===== src/rtl/rx_pause_ctrl.sv =====
// Receive-side 802.3x PAUSE snooper: parses the RX MAC stream header, accepts good
// PAUSE frames and runs a link-speed-scaled quanta timer that drives rx_pause.
module rx_pause_ctrl #(
    parameter logic [47:0] LOCAL_MAC           = 48'h02_00_00_00_00_01,
    parameter int          QUANTUM_CYCLES_GMII = 64,
    parameter int          QUANTUM_CYCLES_MII  = 128,
    parameter int          SYNC_IDLE_CYCLES    = 8
) (
    input  logic        rgmii_mac_rx_clk,
    input  logic        reset_n,
    input  logic [7:0]  s_axis_tdata,
    input  logic        s_axis_tvalid,
    input  logic        s_axis_tlast,
    input  logic        s_axis_tuser,
    input  logic        s_axis_trdy,
    input  logic        mii_sel,
    input  logic        pause_en,
    output logic        rx_pause,
    output logic        pause_frame_pulse,
    output logic [15:0] pause_quanta,
    output logic [15:0] pause_remaining,
    output logic [15:0] pause_frame_cnt
);

    localparam logic [47:0] PAUSE_MCAST = 48'h01_80_C2_00_00_01;
    localparam int          IW          = $clog2(SYNC_IDLE_CYCLES + 1);
    localparam logic [IW-1:0] IDLE_LAST = IW'(SYNC_IDLE_CYCLES - 1);
    localparam logic [15:0] LIM_GMII    = 16'(QUANTUM_CYCLES_GMII - 1);
    localparam logic [15:0] LIM_MII     = 16'(QUANTUM_CYCLES_MII - 1);

    typedef enum logic [1:0] {SYNC, IDLE, HDR, SKIP} state_t;

    state_t        state, state_nxt;
    logic          beat;
    logic          frame_end;
    logic [4:0]    byte_cnt;
    logic [IW-1:0] idle_cnt;
    logic [143:0]  hdr;
    logic [47:0]   da_v;
    logic [15:0]   etype_v;
    logic [15:0]   opcode_v;
    logic [15:0]   pause_time;
    logic          accept;
    logic [15:0]   timer, timer_nxt;
    logic [15:0]   presc, presc_nxt;
    logic [15:0]   lim_m1;

    assign beat = s_axis_tvalid & s_axis_trdy;

    always_comb begin
        state_nxt = state;
        frame_end = 1'b0;
        case (state)
            SYNC: begin
                if (beat && s_axis_tlast)
                    state_nxt = IDLE;
                else if (!s_axis_tvalid && idle_cnt == IDLE_LAST)
                    state_nxt = IDLE;
            end
            IDLE: begin
                if (beat && !s_axis_tlast)
                    state_nxt = HDR;
            end
            HDR: begin
                if (beat) begin
                    if (s_axis_tlast) begin
                        // Anything shorter than 18 bytes is a runt and is dropped.
                        state_nxt = IDLE;
                        frame_end = (byte_cnt == 5'd17);
                    end else if (byte_cnt == 5'd17) begin
                        state_nxt = SKIP;
                    end
                end
            end
            SKIP: begin
                if (beat && s_axis_tlast) begin
                    state_nxt = IDLE;
                    frame_end = 1'b1;
                end
            end
            default: state_nxt = SYNC;
        endcase
    end

    always_ff @(posedge rgmii_mac_rx_clk) begin
        if (!reset_n) begin
            state    <= SYNC;
            idle_cnt <= '0;
            byte_cnt <= '0;
        end else begin
            state <= state_nxt;
            if (s_axis_tvalid)
                idle_cnt <= '0;
            else if (idle_cnt != IDLE_LAST)
                idle_cnt <= idle_cnt + 1'b1;
            if (beat) begin
                if (state == IDLE)
                    byte_cnt <= 5'd1;
                else if ((state == HDR || state == SKIP) && byte_cnt != 5'd18)
                    byte_cnt <= byte_cnt + 5'd1;
            end
        end
    end

    // Header bytes enter at the bottom; after 18 beats byte 0 sits in [143:136].
    always_ff @(posedge rgmii_mac_rx_clk) begin
        if (beat && (state == IDLE || state == HDR))
            hdr <= {hdr[135:0], s_axis_tdata};
    end

    // When byte 17 is itself the tlast beat it has not been shifted in yet.
    always_comb begin
        if (state == HDR) begin
            da_v       = hdr[135:88];
            etype_v    = hdr[39:24];
            opcode_v   = hdr[23:8];
            pause_time = {hdr[7:0], s_axis_tdata};
        end else begin
            da_v       = hdr[143:96];
            etype_v    = hdr[47:32];
            opcode_v   = hdr[31:16];
            pause_time = hdr[15:0];
        end
    end

    assign accept = frame_end && !s_axis_tuser && pause_en &&
                    (da_v == PAUSE_MCAST || da_v == LOCAL_MAC) &&
                    etype_v == 16'h8808 && opcode_v == 16'h0001;

    assign lim_m1 = mii_sel ? LIM_MII : LIM_GMII;

    always_comb begin
        timer_nxt = timer;
        presc_nxt = presc;
        if (!pause_en) begin
            timer_nxt = '0;
            presc_nxt = '0;
        end else if (accept) begin
            timer_nxt = pause_time;
            presc_nxt = '0;
        end else if (timer != 16'd0) begin
            // >= so a speed change that shrinks the quantum wraps at once.
            if (presc >= lim_m1) begin
                presc_nxt = '0;
                timer_nxt = timer - 16'd1;
            end else begin
                presc_nxt = presc + 16'd1;
            end
        end
    end

    always_ff @(posedge rgmii_mac_rx_clk) begin
        if (!reset_n) begin
            timer             <= '0;
            presc             <= '0;
            rx_pause          <= 1'b0;
            pause_frame_pulse <= 1'b0;
            pause_quanta      <= '0;
            pause_frame_cnt   <= '0;
        end else begin
            timer             <= timer_nxt;
            presc             <= presc_nxt;
            rx_pause          <= (timer_nxt != 16'd0);
            pause_frame_pulse <= accept;
            pause_frame_cnt   <= pause_frame_cnt + {15'd0, accept};
            if (accept)
                pause_quanta <= pause_time;
        end
    end

    assign pause_remaining = timer;

endmodule


===== config.mk =====
export PLATFORM = ihp-sg13g2
export DESIGN_NAME = rx_pause_ctrl
export DESIGN_NICKNAME = d
export VERILOG_FILES = /design/src/rtl/rx_pause_ctrl.sv
export SDC_FILE = /design/constraint.sdc
export NUM_CORES = 1
export LEC_CHECK = 0
export BUFFER_PORTS_ARGS = -buffer_cell sg13g2_buf_4
export CORE_MARGIN = 24
export CORE_UTILIZATION = 43
export DETAILED_ROUTE_END_ITERATION = 10
export SYNTH_ARGS = -nofsm -noshare
export SYNTH_HDL_FRONTEND = slang
export SYNTH_SLANG_ARGS = --single-unit

===== constraint.sdc =====
create_clock -name rgmii_mac_rx_clk -period 5.01 [get_ports rgmii_mac_rx_clk]
set_clock_uncertainty 0.15 [all_clocks]
set_input_delay 0.501 -clock rgmii_mac_rx_clk [delete_from_list [all_inputs] [get_ports rgmii_mac_rx_clk]]
set_output_delay 0.501 -clock rgmii_mac_rx_clk [all_outputs]
set_load 0.02 [all_outputs]

---- Word-level counts from Yosys, hierarchy flattened ----
Index checks and enable logic that the tools add are counted.
storage, ports and cells
  register bits after elaboration ......... 221
  output and inout bits ................... 50
  word-level logic and storage cells ...... 83
cells by class
  $add $sub $neg .......................... 5
  order comparisons ....................... 1
  equality and inequality tests ........... 16
  multiplexer cells ....................... 24
  bitwise operators ....................... 3
  reduce and logical (&&, ||, !) cells .... 24
operators with widths
  cell                     count
  $mux W16                 8
  $eq A48 B41 Y1 const B   1
  $eq A48 B42 Y1 const B   1
  $mux W48                 1
  $reduce_bool A16 Y1      2
  $add A16 B1 Y16          1
  $add A16 B1 Y16 const B  1
  $eq A16 B1 Y1 const B    1
  $eq A16 B16 Y1 const B   1
  $ge A16 B7 Y1            1
  $sub A16 B1 Y16 const B  1
  $mux W2                  7
  $logic_and A1 B1 Y1      10
  $mux W5                  2
  $pmux W2 S4              1
  $mux W7                  1
  $ne A2 B2 Y1 const B     3
  $ne A3 B3 Y1 const B     2
  $add A5 B1 Y5 const B    1
  $eq A5 B5 Y1 const B     1
  $ne A5 B5 Y1 const B     1
  $reduce_and A5 Y1        1
  $add A4 B1 Y4 const B    1
  $eq A2 B2 Y1 const B     2
  14 further kinds         21

---- Depth between registers and ports, before layout ----
Gate-level depths: netlist (run 1).
  depth after elaboration ................. 12
  depth in mapped cells ................... 14

---- Worst setup path after synthesis (run 1) ----
Ideal clock, no wire load.
  path kind ............................... input to register
  from .................................... in pause_en
  to ...................................... reg pause_frame_cnt[15]
  library setup time ...................... 124 ps
  arrival time ............................ 2063 ps
  data required time ...................... 4736 ps
  setup slack ............................. 2673 ps
  cell stages on the path ................. 11
  cell sequence ........................... inv_1 > nor4_1 > nand4_1 > nor4_2 > buf_8 > nand4_1 > buf_4 > nor4_2 > nand4_1 > or3_1 > a21oi_2
on the way
  cells in the longest elaborated chain, start to end .. 5
RTL lines
  element                            RTL line  text
  from (decl)                        17        input logic pause_en,
  $logic_and A1 B1 Y1 (2 in series)  126       assign accept = frame_end && !s_axis_tuser && pause_en &&
  $logic_and A1 B1 Y1                127       (da_v == PAUSE_MCAST || da_v == LOCAL_MAC) &&
  $logic_and A1 B1 Y1                128       etype_v == 16'h8808 && opcode_v == 16'h0001;
  $add A16 B1 Y16                    165       pause_frame_cnt <= pause_frame_cnt + {15'd0, accept};
  to (signal assigned)               165
  to (decl)                          22        output logic [15:0] pause_frame_cnt
Every way passes these cells.
A chain may end at the register's enable or synchronous reset.

---- Worst setup path in the final report (run 1) ----
  from .................................... reg hdr[26]
  to ...................................... reg pause_frame_cnt[15]
on the way
  cells in the longest elaborated chain, start to end .. 5
  elaborated cells on any way between the ends .. 7
RTL lines
  element                  RTL line  text
  from (decl)              38        logic [143:0] hdr;
  from (signal assigned)   108       hdr <= {hdr[135:0], s_axis_tdata};
  $mux W16                 113       if (state == HDR) begin
  $eq A16 B16 Y1           128
  $logic_and A1 B1 Y1      127
  $logic_and A1 B1 Y1 (*)  128
  $add A16 B1 Y16 (*)      165
Mark *: on every way between the ends. The rest lies on a longest branch, timed or not.

==> results.md, run 1 <==
Status:
- The run finished with clean final reports.

Synth:
- The sequential area share after synthesis is 0.585.
- The number of different library cells used by synthesis comes to 32.
- A synthesized cell averages ~21 um^2.
- The commonest register cell after synthesis is dfrbpq_1.
- The count of state elements after synthesis is 212.
- The warning count from the yosys run is 1.
- The synthesized netlist cell count is between 800 and 900.
- The post-synthesis instance area is 17800 um^2.

Clock tree:
- The clock reaches the later pin of the worst-skew pair after about 300 ps.
- TritonCTS built the clock tree.
- CTS saw approximately 210 sinks.
- Post-CTS timing repair inserted 0 buffers for setup.
- The maximum root-to-sink buffer count is 3.
- After clock tree synthesis, the repair step resized 0 gates.
- The H-tree was split into 2 levels.
- The number of hold buffers added after CTS is 0.
- The root buffer cell chosen for the clock tree is buf_8.
- The clock buffer count from CTS is 32.
- The clock-pin slew reported for the worst setup and hold paths after clock tree synthesis is approximately 30 ps.

Layout:
- The count of fill cells added during filler insertion is 2197.
- The share of post-route cells with drive strength above 1 is 0.0907.
- After the last flow step, the layout net total stands at roughly 1200.
- The final design utilization is 0.530.
- The final instance area is about 22000 um^2.
- The repair_antennas step left the layout with diodes totalling 0.
- The post-synthesis to final-layout area growth is 21.3%.
- In the layout the commonest cells are 212 x dfrbpq_1, 212 x tiehi, 154 x mux2_1.

Worst setup path:
- The cell family contributing the most delay on the critical path is simple AND/OR/NAND/NOR gates.
- Of all nets on the critical path, the largest fanout is 7.
- The worst setup path is launched from a flip-flop.
- The master of the slowest instance on the critical path is nand4_1.
- The data required time at the worst endpoint is just over 5000 ps.
- The critical path contains buffers and inverters numbering 0 combined.
- STA puts the critical path data arrival time at around 2900 ps.
- For this run, the slowest stage of the critical path takes roughly 420 ps.
- The critical path crosses 10 cells after its start point.
- The reg-to-reg startpoint is hdr[26].
- The cell that appears most often on the critical path is nand4_1.
- The critical path is of the reg2reg type.
- The capturing element type of the critical path is a flip-flop.
- In this run the worst setup path begins at hdr[26].
- For the worst flop-to-flop path, the logic depth is 10.
- Traced cell by cell, the critical path runs through nor4_1, nand4_1, nor2_1, a22oi_1, nor4_2, nand4_1, nor4_2, nand4_1, or3_1, a21oi_2.

Routing:
- The routed design uses ~13000 um of Metal3 wire.
- In this run the remaining antenna-violating nets after routing total 0.
- The Metal4 wire length is between 500 and 600 um.
- For this run, the detailed router's first-pass iteration total came to 4.
- In this run the top signal layer used is Metal4.
- Dividing the detail-routed wire length by the instance count gives 25.2 um.
- For this block, wires on Metal2 add up to ~15000 um.
- The number of remaining DRC errors is 0.
- The via density per instance is ~5.7.
- The number of DRC violations after detailed-routing iteration 0 is between 300 and 400.
- Detailed routing inserted a total of between 6000 and 7000 vias.
- The routed wire length is just under 30000 um.

Run:
- The max-cap check violation count is 0.

Placement:
- The sum of net half-perimeters after detailed placement is around 23000 um.
- Port buffering added 65 buffers.
- The total placed instance area is around 20000 um^2.
- At the placement stage, the worst setup path has a slack of about 2000 ps.
- The final estimated routing congestion in global placement is 0.487.

Timing:
- The worst relative slew slack is 0.831.
- Summed over all failing endpoints, the final setup total negative slack is 0 ps.
- For this run, the top clock speed supported by timing is between 300 and 400 MHz.
- The final critical-path setup slack is around 2200 ps.
- Final hold analysis gives a worst-case slack of approximately 140 ps.
- The final setup violation count is 0.
- The max-fanout violation count was 0.
- Of the available clock period, the critical path in the final layout requires 0.567.
- The max-slew violation total from the final report is 0.
- Setup repair after global routing left no endpoint under its margin.
- The number of hold-slack violations in the final timing report is 0.
- The worst path needs about 2800 ps of the cycle, external delays included.
- At the pin with the least slew margin, the transition time is between 400 and 500 ps.

Hold path:
- The worst hold path belongs to the class reg2reg.
- The startpoint identified for the worst hold timing path is pause_quanta[3].
- The worst hold path passes through 2 cells.

Global route:
- The sum of overflow across all layers after global routing is 0.
- The pin count of the biggest net entering global routing is 9.
- The wire length of the first global-routing pass is approximately 46000 um.
- The number of global-route vias before repair is 6959.
- The total global routing track utilization is 0.0615.
- The initial antenna violation count is 0.

Power:
- IR analysis of the VDD net gives a maximum drop of 2030 uV.
- In this run the static leakage power is approximately 1300 nW.
- Power spread over the standard cell area amounts to around 190 nW/um^2.

Floorplanning:
- The starting density of the core is 0.437.
- The placement row count is 53.
- The core box area is approximately 40000 um^2.
- The inserted tap cell count is 0.
- The die outline height is 251 um.
- The die covers around 63000 um^2.
- The top-level I/O count is 66.
- The die is between 200 and 300 um wide.
synthesized netlist by cell type, drive strengths merged (7+ instances only):
cell type / number / share of area
nand3b: 12 / 0.0086
xor2: 8 / 0.0065
nor4: 29 / 0.020
inv: 25 / 0.0077
or2: 7 / 0.0036
and2: 9 / 0.0046
mux2: 154 / 0.16
nand2b: 16 / 0.0082
nor3: 36 / 0.019
nand3: 14 / 0.0072
nor2b: 11 / 0.0056
xnor2: 15 / 0.012
buf: 51 / 0.024
dfrbpq: 212 / 0.58
o21ai: 47 / 0.024
nor2: 95 / 0.039
nand4: 21 / 0.013
a21oi: 33 / 0.017
nand2: 38 / 0.016
a22oi: 9 / 0.0055
through the flow:
step | instances | power (mW)
global route | 1169 | 4.24
CTS | 1169 | 4.15
floorplan | 1074 | 2.70
detailed placement | 1135 | 2.79
global placement | 1135 | 2.78
finish | 1169 | 4.14
report_power, final:
group / internal (mW) / switching (mW)
registers: 2.45 / 0.0806
clock network: 0.882 / 0.481
logic: 0.116 / 0.120
total: 3.45 / 0.682
registers in the layout, indices dropped and copies added, names as in the netlist:
| register | flops |
|---|---|
| byte_cnt | 5 |
| pause_remaining | 16 |
| pause_quanta | 16 |
| pause_frame_cnt | 16 |
| rx_pause | 1 |
| pause_frame_pulse | 1 |
| hdr | 144 |
| idle_cnt | 4 |
| state | 2 |
| presc | 7 |
path summary, 6_finish.rpt:
check                        end  slack, ps
max reg2reg  pause_frame_cnt[15]       2170
max          pause_frame_cnt[15]       2170
min reg2reg      pause_quanta[3]        140
min              pause_quanta[3]        140
cell families (layout without fill, tap and decap cells):
kind of cell,count (synthesis),in the layout,share of synthesized area
other,1,212,0.000409
buffers and inverters,76,171,0.0321
AOI/OAI and AO/OA,91,91,0.0482
xor gates and xnor gates,23,23,0.0188
DFF,212,212,0.585
and+or+nand+nor,306,306,0.158
muxes,154,154,0.157
per-layer routing:
metal / up-vias / track usage
Metal1: 3602 / -
Metal2: 2988 / 0.148
Metal3: 64 / 0.102
Metal4: 0 / 0.000835
Metal5: - / 0
cell type report:
class                           instances  area, um^2  area share
Timing Repair Buffer                  112        1280      0.0596
Multi-Input combinational cell        574        6800       0.316
Inverter                               25         136     0.00632
Tie cell                              212        1540      0.0714
Clock inverter                          1        10.9    0.000505
Sequential cell                       212       10400       0.482
Clock buffer                           33        1390      0.0644
tightest hold or removal path: stages, from the launching register on:
cell	delay, ps
dfrbpq_1	180
inv_1	30
a21oi_1	50
Power figures use the tool's default switching activity.
==> run 2: changes to the inputs <==
clock period = 2.9 ns   (was 5.01 ns; I/O delays follow)
==> run 2 against run 1 <==
  * Global-route usage rose by 0.21 points
  * Cell count rose by 0.51%
  * Largest power group unchanged
  * Worst setup slack got worse by 1900 ps
  * Register-to-register slack got worse by 1900 ps
  * Critical path depth grew 1
  * Via count is 0.12% higher
  * Critical path type is now in2reg
==> results.md, run 2 (same netlist as run 1, synthesis figures left out) <==
Layout:
- In the layout the commonest cells are 212 x dfrbpq_1, 212 x tiehi, 154 x mux2_1.
- The flip-flop count of the largest register after layout came to 144 (unchanged).
- The share of post-route cells with drive strength above 1 came to 0.101 (+0.0106).
- The count of fill cells added during filler insertion is 2205 (+0.36%).
- The antenna diode instance count is 0 (unchanged).
- The area growth from synthesis to layout is 21.7%.
- The number of nets in the layout came to 1191 (+0.51%).
- The final design utilization is 0.531 (+0.00187).
- The register with the most flip-flops is hdr.
- The non-filler instance count after layout is 1175 (+0.51%).

Worst setup path:
- STA classifies the critical path startpoint as an input pin.
- The critical path starts at pause_en.
- The largest incremental delay on the critical path is 370 ps (-50 ps).
- The slowest stage of the critical path is the dlygate4sd3_1 cell.
- The startpoint identified for the worst register-to-register timing path is hdr[114].
- The reg-to-reg setup timing slack is 310 ps (-1860 ps).
- The data arrival time of the critical path is 2630 ps (-230 ps).
- The signal on the critical path passes through dlygate4sd3_1, buf_4, inv_1, nor4_1, nand4_1, nor4_2, nand4_1, nor4_2, nand4_1, or3_1, a21oi_2.
- The biggest fanout along the worst timing path is 5 (-2).
- The length in cells of the worst reg-to-reg path is 10 (unchanged).
- STA classifies the critical path endpoint as a flip-flop.
- The data required time at the worst endpoint is 2920 ps (-2110 ps).
- The end of the critical path is pause_frame_cnt[15].
- The endpoint identified for the worst register-to-register timing path is pause_frame_cnt[15].
- The cell with the most instances on the worst path is nand4_1.
- The critical path in this run is classified as in2reg.

Floorplanning:
- The starting density of the core is 0.437 (unchanged).
- The placement row count came to 53 (unchanged).
- The inserted tap cell count is 0 (unchanged).
- The die outline height is 251 um (unchanged).
- The die extent in x is 251 um (unchanged).
- The floorplan die area is 63100 um^2 (unchanged).
- The top-level I/O count is 66 (unchanged).
- The core box area came to 40700 um^2 (unchanged).

Placement:
- The number of input and output port buffers inserted came to 65 (unchanged).
- The final estimated routing congestion in global placement is 0.496 (+1.8%).
- The post-placement worst setup slack came to 264 ps (-1760 ps).
- The count of placed standard cells including taps is 1140 (+0.44%).
- The sum of net half-perimeters after detailed placement is 23400 um (+1.5%).

Routing:
- The via density per instance was 5.67 (-0.39%).
- The number of DRC violations after detailed-routing iteration 0 is 294 (-3.3%).
- The length of the first detailed-routing pass in iterations is 4 (unchanged).
- The detailed-route wire length per cell is 25.4 um (+0.94%).
- The antenna violation net count after detailed routing was 0 (unchanged).
- The routed wire length is 29900 um (+1.5%).
- The vias after detailed routing is 6662 (+0.12%).
- The number of remaining DRC errors is 0 (unchanged).

Global route:
- The initial antenna violation count is 0 (unchanged).
- The total global routing track utilization was 0.0635 (+0.00206).
- The number of global-route vias before repair is 7097 (+2.0%).
- The sum of overflow across all layers after global routing is 0 (unchanged).
- The wire length of the first global-routing pass came to 47300 um (+3.7%).
- The pin count of the biggest net entering global routing is 9 (unchanged).

Run:
- The max-cap check violation count is 0 (unchanged).

Clock tree:
- The clock root buffer is buf_8.
- The number of sinks driven by the clock tree is 212 (unchanged).
- The clock-pin slew reported for the worst setup and hold paths after clock tree synthesis is 30 ps (about the same).
- The maximum root-to-sink buffer count is 3 (unchanged).
- The clock buffer count from CTS was 32 (unchanged).
- TritonCTS built the clock tree.
- The insertion delay to the later sink of the worst-skew pair is 300 ps (about the same).
- The total of cells resized after clock tree synthesis was 0 (unchanged).
- The H-tree depth is 2 (unchanged).

Hold path:
- The path class of the tightest hold or removal check is in2reg.

Power:
- The power per standard cell area is 330 nW/um^2 (+72%).
- The worst IR drop on VDD is 5790 uV (+180%).
- The static leakage is 1310 nW (-0.50%).

Timing:
- The tightest hold margin is 43.1 ps (-101 ps).
- Setup repair after global routing left no endpoint under its margin.
- The transition time at the pin with the least slew margin is 428 ps (+2.98 ps).
- The setup TNS is 0 ps (unchanged).
- The worst relative slew slack is 0.829 (-0.00119).
- Of the available clock period, the critical path in the final layout requires 0.900.
- Counting I/O delays and the setup requirement, the final critical path takes between 2000 and 3000 ps.
- The max-fanout violation count was 0 (unchanged).
- Timing would allow up to ~380 MHz.
- The final critical-path setup slack is 289 ps (-1880 ps).
- The final setup violation count is 0 (unchanged).
- The max-slew violation total from the final report was 0 (unchanged).
- The number of hold-slack violations in the final timing report is 0 (unchanged).

Status:
- The flow ran to the end, and the final reports show no timing, DRC or antenna violations.
[run 2: cell types whose count changed in the layout (fill, tap and decap cells not counted)]
cell	before	now
dlygate4sd3_1	0	1
buf_1	47	39
buf_2	0	13
[run 2: final cells by class]
type                       count  area [um^2]  area share
inverter                      25          136     0.00630
timing repair buffer         118         1360      0.0630
clock inverter                 1         10.9    0.000504
tie                          212         1540      0.0712
multi-input combinational    574         6800       0.314
sequential                   212        10400       0.480
clock buffer                  33         1390      0.0642
[run 2: worst min path at each step]
stage	from	to	cells past startpoint
floorplan	hdr[80]	hdr[88]	2
global placement	idle_cnt[3]	idle_cnt[3]	2
detailed placement	idle_cnt[3]	idle_cnt[3]	2
CTS	s_axis_tdata[5]	hdr[5]	2
global route	s_axis_tdata[5]	hdr[5]	2
finish	s_axis_tdata[5]	hdr[5]	2
[run 2: critical path: cells and delay by family]
family,cells,cell delay [ps]
and+or+nand+nor,7,1750
AOI/OAI and AO/OA,1,70
buffers and inverters,3,520
[run 2: repair_timing]
action	in CTS	in global routing
setup buffers	0	0
hold buffers	1	0
hold endpoints to repair	1	0
[run 2: per-stage QoR]
step | power [mW] | cell area, um^2
after floorplan | 4.67 | 19300
after global placement | 4.81 | 20200
after detailed placement | 4.82 | 20200
after CTS | 7.16 | 21600
after global routing | 7.33 | 21600
final | 7.12 | 21600
[run 2: where the power goes]
part           internal (mW)  switching, mW  total [mW]
registers               4.24          0.133        4.37
clock network           1.52          0.812        2.34
logic                  0.202          0.212       0.414
total                   5.97           1.16        7.12
[run 2: metal layers]
layer / GRT usage / vias to the layer above / wire length, um
Metal1: - / 3621 / -
Metal2: 0.157 / 2939 / 16100
Metal3: 0.102 / 102 / 13300
Metal4: 0.000348 / 0 / 543
Metal5: 0 / - / 0
==> run 3: changes to the inputs <==
ABC_AREA = 1   (was not set)
==> run 3 against run 2 <==
  * Total power increased by 28%
  * Combinational power increased to 3.3 times the previous value
  * Die area increased by 1.2%
  * Sequential share of layout area decreased by 0.78 points
  * Synthesized area increased by 1.5%
  * Critical endpoint unchanged
  * Largest cell class unchanged
  * Largest power group unchanged
==> results.md, run 3 <==
Status:
- The run finished with clean final reports.

Power:
- The worst IR drop on VDD is 8720 uV (+51%).
- The final total power is 9.11 mW (+28%).
- The power per standard cell area is 415 nW/um^2 (+26%).
- The static leakage is 1300 nW (-0.78%).

Synth:
- The warning count from the yosys run is 1 (unchanged).
- The synthesized netlist cell count is 1077 (+25%).
- The dominant cell type by area after synthesis is dfrbpq_1.
- The area share of the largest cell type after synthesis is 0.576 (-0.00866).
- The count of different cell masters after synthesis came to 33 (+3.1%).
- The sequential area share after synthesis is 0.576 (-0.00866).
- The post-synthesis instance area is 18000 um^2 (+1.5%).
- By area the synthesized netlist is led by dfrbpq_1 58%, mux2_1 7.4%, nor2_1 7.4%.
- The post-synthesis average cell area is 16.7 um^2 (-19%).
- The count of state elements after synthesis is 212 (unchanged).
- The most repeated cell in the gate-level netlist after synthesis is dfrbpq_1.
- The most used flip-flop cell after synthesis is dfrbpq_1.
- By count the netlist is led by 212 x dfrbpq_1, 183 x nor2_1, 144 x nand2_1, 118 x inv_1, 84 x o21ai_1.

Global route:
- The wire length of the first global-routing pass is 49300 um (+4.4%).
- The pin count of the biggest net entering global routing is 9 (unchanged).
- The number of global-route vias before repair is 7778 (+9.6%).
- The initial antenna violation count is 0 (unchanged).
- The total global routing track utilization came to 0.0634 (-0.000120).
- The sum of overflow across all layers after global routing is 0 (unchanged).

Timing:
- The max-slew violation total from the final report was 0 (unchanged).
- The max-fanout violation count is 0 (unchanged).
- The final setup violation count was 0 (unchanged).
- Setup repair after global routing left no endpoint under its margin.
- The time the worst path needs with I/O delays and setup is 2530 ps (-83.5 ps).
- The transition time at the pin with the least slew margin is 408 ps (-19.5 ps).
- The worst relative slew slack is 0.837 (+0.00777).
- The fmax is 396 MHz (+3.3%).
- The number of hold-slack violations in the final timing report is 0 (unchanged).
- The final critical-path setup slack came to 372 ps (+83.5 ps).
- The setup TNS is 0 ps (unchanged).
- The period utilization came to 0.872 (-0.0288).

Clock tree:
- The number of hold buffers added after CTS is 0 (-1).
- The clock root buffer is buf_8.
- The insertion delay to the later sink of the worst-skew pair is 300 ps (about the same).
- The H-tree depth is 2 (unchanged).
- The clock buffer count from CTS is 32 (unchanged).
- The count of buffers added by post-CTS timing repair for setup was 0 (unchanged).
- The clock-pin slew reported for the worst setup and hold paths after clock tree synthesis was 30 ps (about the same).
- The TritonCTS clock tree is built.
- The total of cells resized after clock tree synthesis was 0 (unchanged).
- The number of sinks driven by the clock tree is 212 (unchanged).
- The maximum root-to-sink buffer count came to 3 (unchanged).

Floorplanning:
- The floorplan die area is 63900 um^2 (+1.2%).
- The top-level I/O count is 66 (unchanged).
- The placement row count is 53 (unchanged).
- The die outline height came to 253 um (+0.61%).
- The inserted tap cell count is 0 (unchanged).
- The starting density of the core was 0.440 (+0.00344).
- The core box area is 41000 um^2 (+0.71%).
- The die extent in x was 253 um (+0.61%).

Routing:
- The vias after detailed routing is 7351 (+10%).
- The wire length on Metal3 came to 13800 um (+3.8%).
- The antenna violation net count after detailed routing was 0 (unchanged).
- The wire length on Metal2 is 16300 um (+1.1%).
- The length of the first detailed-routing pass in iterations is 4 (unchanged).
- The routed wire length was 30500 um (+1.9%).
- The via density per instance is 5.24 (-7.7%).
- The number of DRC violations after detailed-routing iteration 0 came to 276 (-6.1%).
- The detailed-route wire length per cell is 21.7 um (-15%).
- The Metal4 wire length is 415 um (-24%).
- After detailed routing, no signal wire sits above Metal4.
- The number of remaining DRC errors is 0 (unchanged).

Worst setup path:
- The data required time at the worst endpoint was 2930 ps (about the same).
- The largest delay contributor family on the critical path is simple AND/OR/NAND/NOR gates.
- The biggest fanout along the worst timing path came to 7 (+2).
- The buffer and inverter count on the worst path is 1 (-2).
- The reg-to-reg setup timing slack is 370 ps (+60 ps).
- The startpoint type of the worst setup path is a flip-flop.
- The master of the slowest instance on the critical path is dfrbpq_1.
- The largest incremental delay on the critical path is 310 ps (-60 ps).
- The critical path in this run is classified as reg2reg.
- The data arrival time of the critical path is 2550 ps (-80 ps).
- The worst setup path is captured at a flip-flop.
- The critical path goes through inv_8, nor2_2, nand2_2, nor2_2, nor2b_2, nand2_1, nand2_1, nand2_2, nor2_2, nand4_1, nor3_2, nand4_1, nor3_2, nand3_1, nor3_2, nand2_2, nand2b_2, nor2b_2.

Layout:
- The antenna diode instance count is 0 (unchanged).
- The number of nets in the layout is 1420 (+19%).
- Compared with the post-synthesis result, the final layout area differs by 21.9%.
- The flip-flop count of the largest register after layout is 144 (unchanged).
- The share of post-route cells with drive strength above 1 came to 0.0869 (-0.0144).
- The top cell types in the final layout, fill and taps aside, are 212 x dfrbpq_1, 212 x tiehi, 183 x nor2_1.
- The non-filler instance count after layout came to 1404 (+19%).
- hdr holds more flip-flops than any other register.

Run:
- The max-cap check violation count is 0 (unchanged).

Placement:
- The number of input and output port buffers inserted is 65 (unchanged).
- The post-placement worst setup slack is 332 ps (+68.2 ps).
- The final estimated routing congestion in global placement was 0.485 (-2.2%).
- The count of placed standard cells including taps is 1370 (+20%).
- The sum of net half-perimeters after detailed placement is 24300 um (+3.8%).

Hold path:
- The worst hold path belongs to the class in2reg.
## run 3: changes by cell type in the layout (fill, tap and decap cells not counted), moves of 20 or more
cell / change
a21oi_1: +39
buf_1: +20
inv_1: +93
mux2_1: -80
nand2_1: +106
nor2_1: +88
nor4_1: -20
o21ai_1: +37
## run 3: power by group
group | switching, mW | internal (mW)
combinational | 0.803 | 0.580
sequential | 0.357 | 5.03
clock | 0.817 | 1.52
total | 1.98 | 7.14
## run 3: cells by family (layout without fill, tap and decap cells)
| logic type | after synthesis | in the layout | share of synthesized area |
|---|---|---|---|
| buffers and inverters | 165 | 281 | 0.0588 |
| xor gates and xnor gates | 5 | 5 | 0.00403 |
| other | 1 | 212 | 0.000403 |
| muxes | 74 | 74 | 0.0745 |
| and+or+nand+nor | 462 | 462 | 0.206 |
| AOI/OAI and AO/OA | 158 | 158 | 0.0801 |
| DFF | 212 | 212 | 0.576 |
## run 3: final timing paths
check                                startpoint  cells after the start                  end
worst max-delay path                   state[1]                     18  pause_frame_cnt[15]
worst min-delay path            s_axis_tdata[1]                      3               hdr[1]
worst max register to register         state[1]                     18  pause_frame_cnt[15]
worst min register to register      idle_cnt[3]                      1          idle_cnt[2]
## run 3: stage by stage
| step | area [um^2] | utilization | hold slack (ps) |
|---|---|---|---|
| 6_report | 22000 | 0.536 | 38.4 |
| 4_1_cts | 22000 | 0.536 | 18.4 |
| 3_3_place_gp | 20600 | 0.502 | 121 |
| 2_1_floorplan | 19600 | - | 108 |
| 5_1_grt | 22000 | 0.536 | 20.3 |
| 3_5_place_dp | 20600 | 0.502 | 131 |
## run 3: final cells by class
type	instances	area, um^2
inverters	122	697
clock inverters	1	10.9
multi-input cells	699	6570
flip-flops and latches	212	10400
tie cells	212	1540
fillers	2289	19000
clock buffers	33	1390
repair buffers	125	1380
## run 3: layer usage
| layer | vias up | track usage |
|---|---|---|
| Metal2 | 3153 | 0.152 |
| Metal5 | - | 0 |
| Metal1 | 4126 | - |
| Metal3 | 72 | 0.106 |
| Metal4 | 0 | 0 |
## run 3: worst reg2reg max path, stage delays in order (launching register included)
cell,delay [ps]
dfrbpq_1,310
inv_8,60
nor2_2,140
nand2_2,80
nor2_2,50
nor2b_2,100
nand2_1,50
nand2_1,50
nand2_2,60
nor2_2,110
nand4_1,200
nor3_2,160
nand4_1,210
nor3_2,160
nand3_1,170
nor3_2,160
nand2_2,80
nand2b_2,30
nor2b_2,90
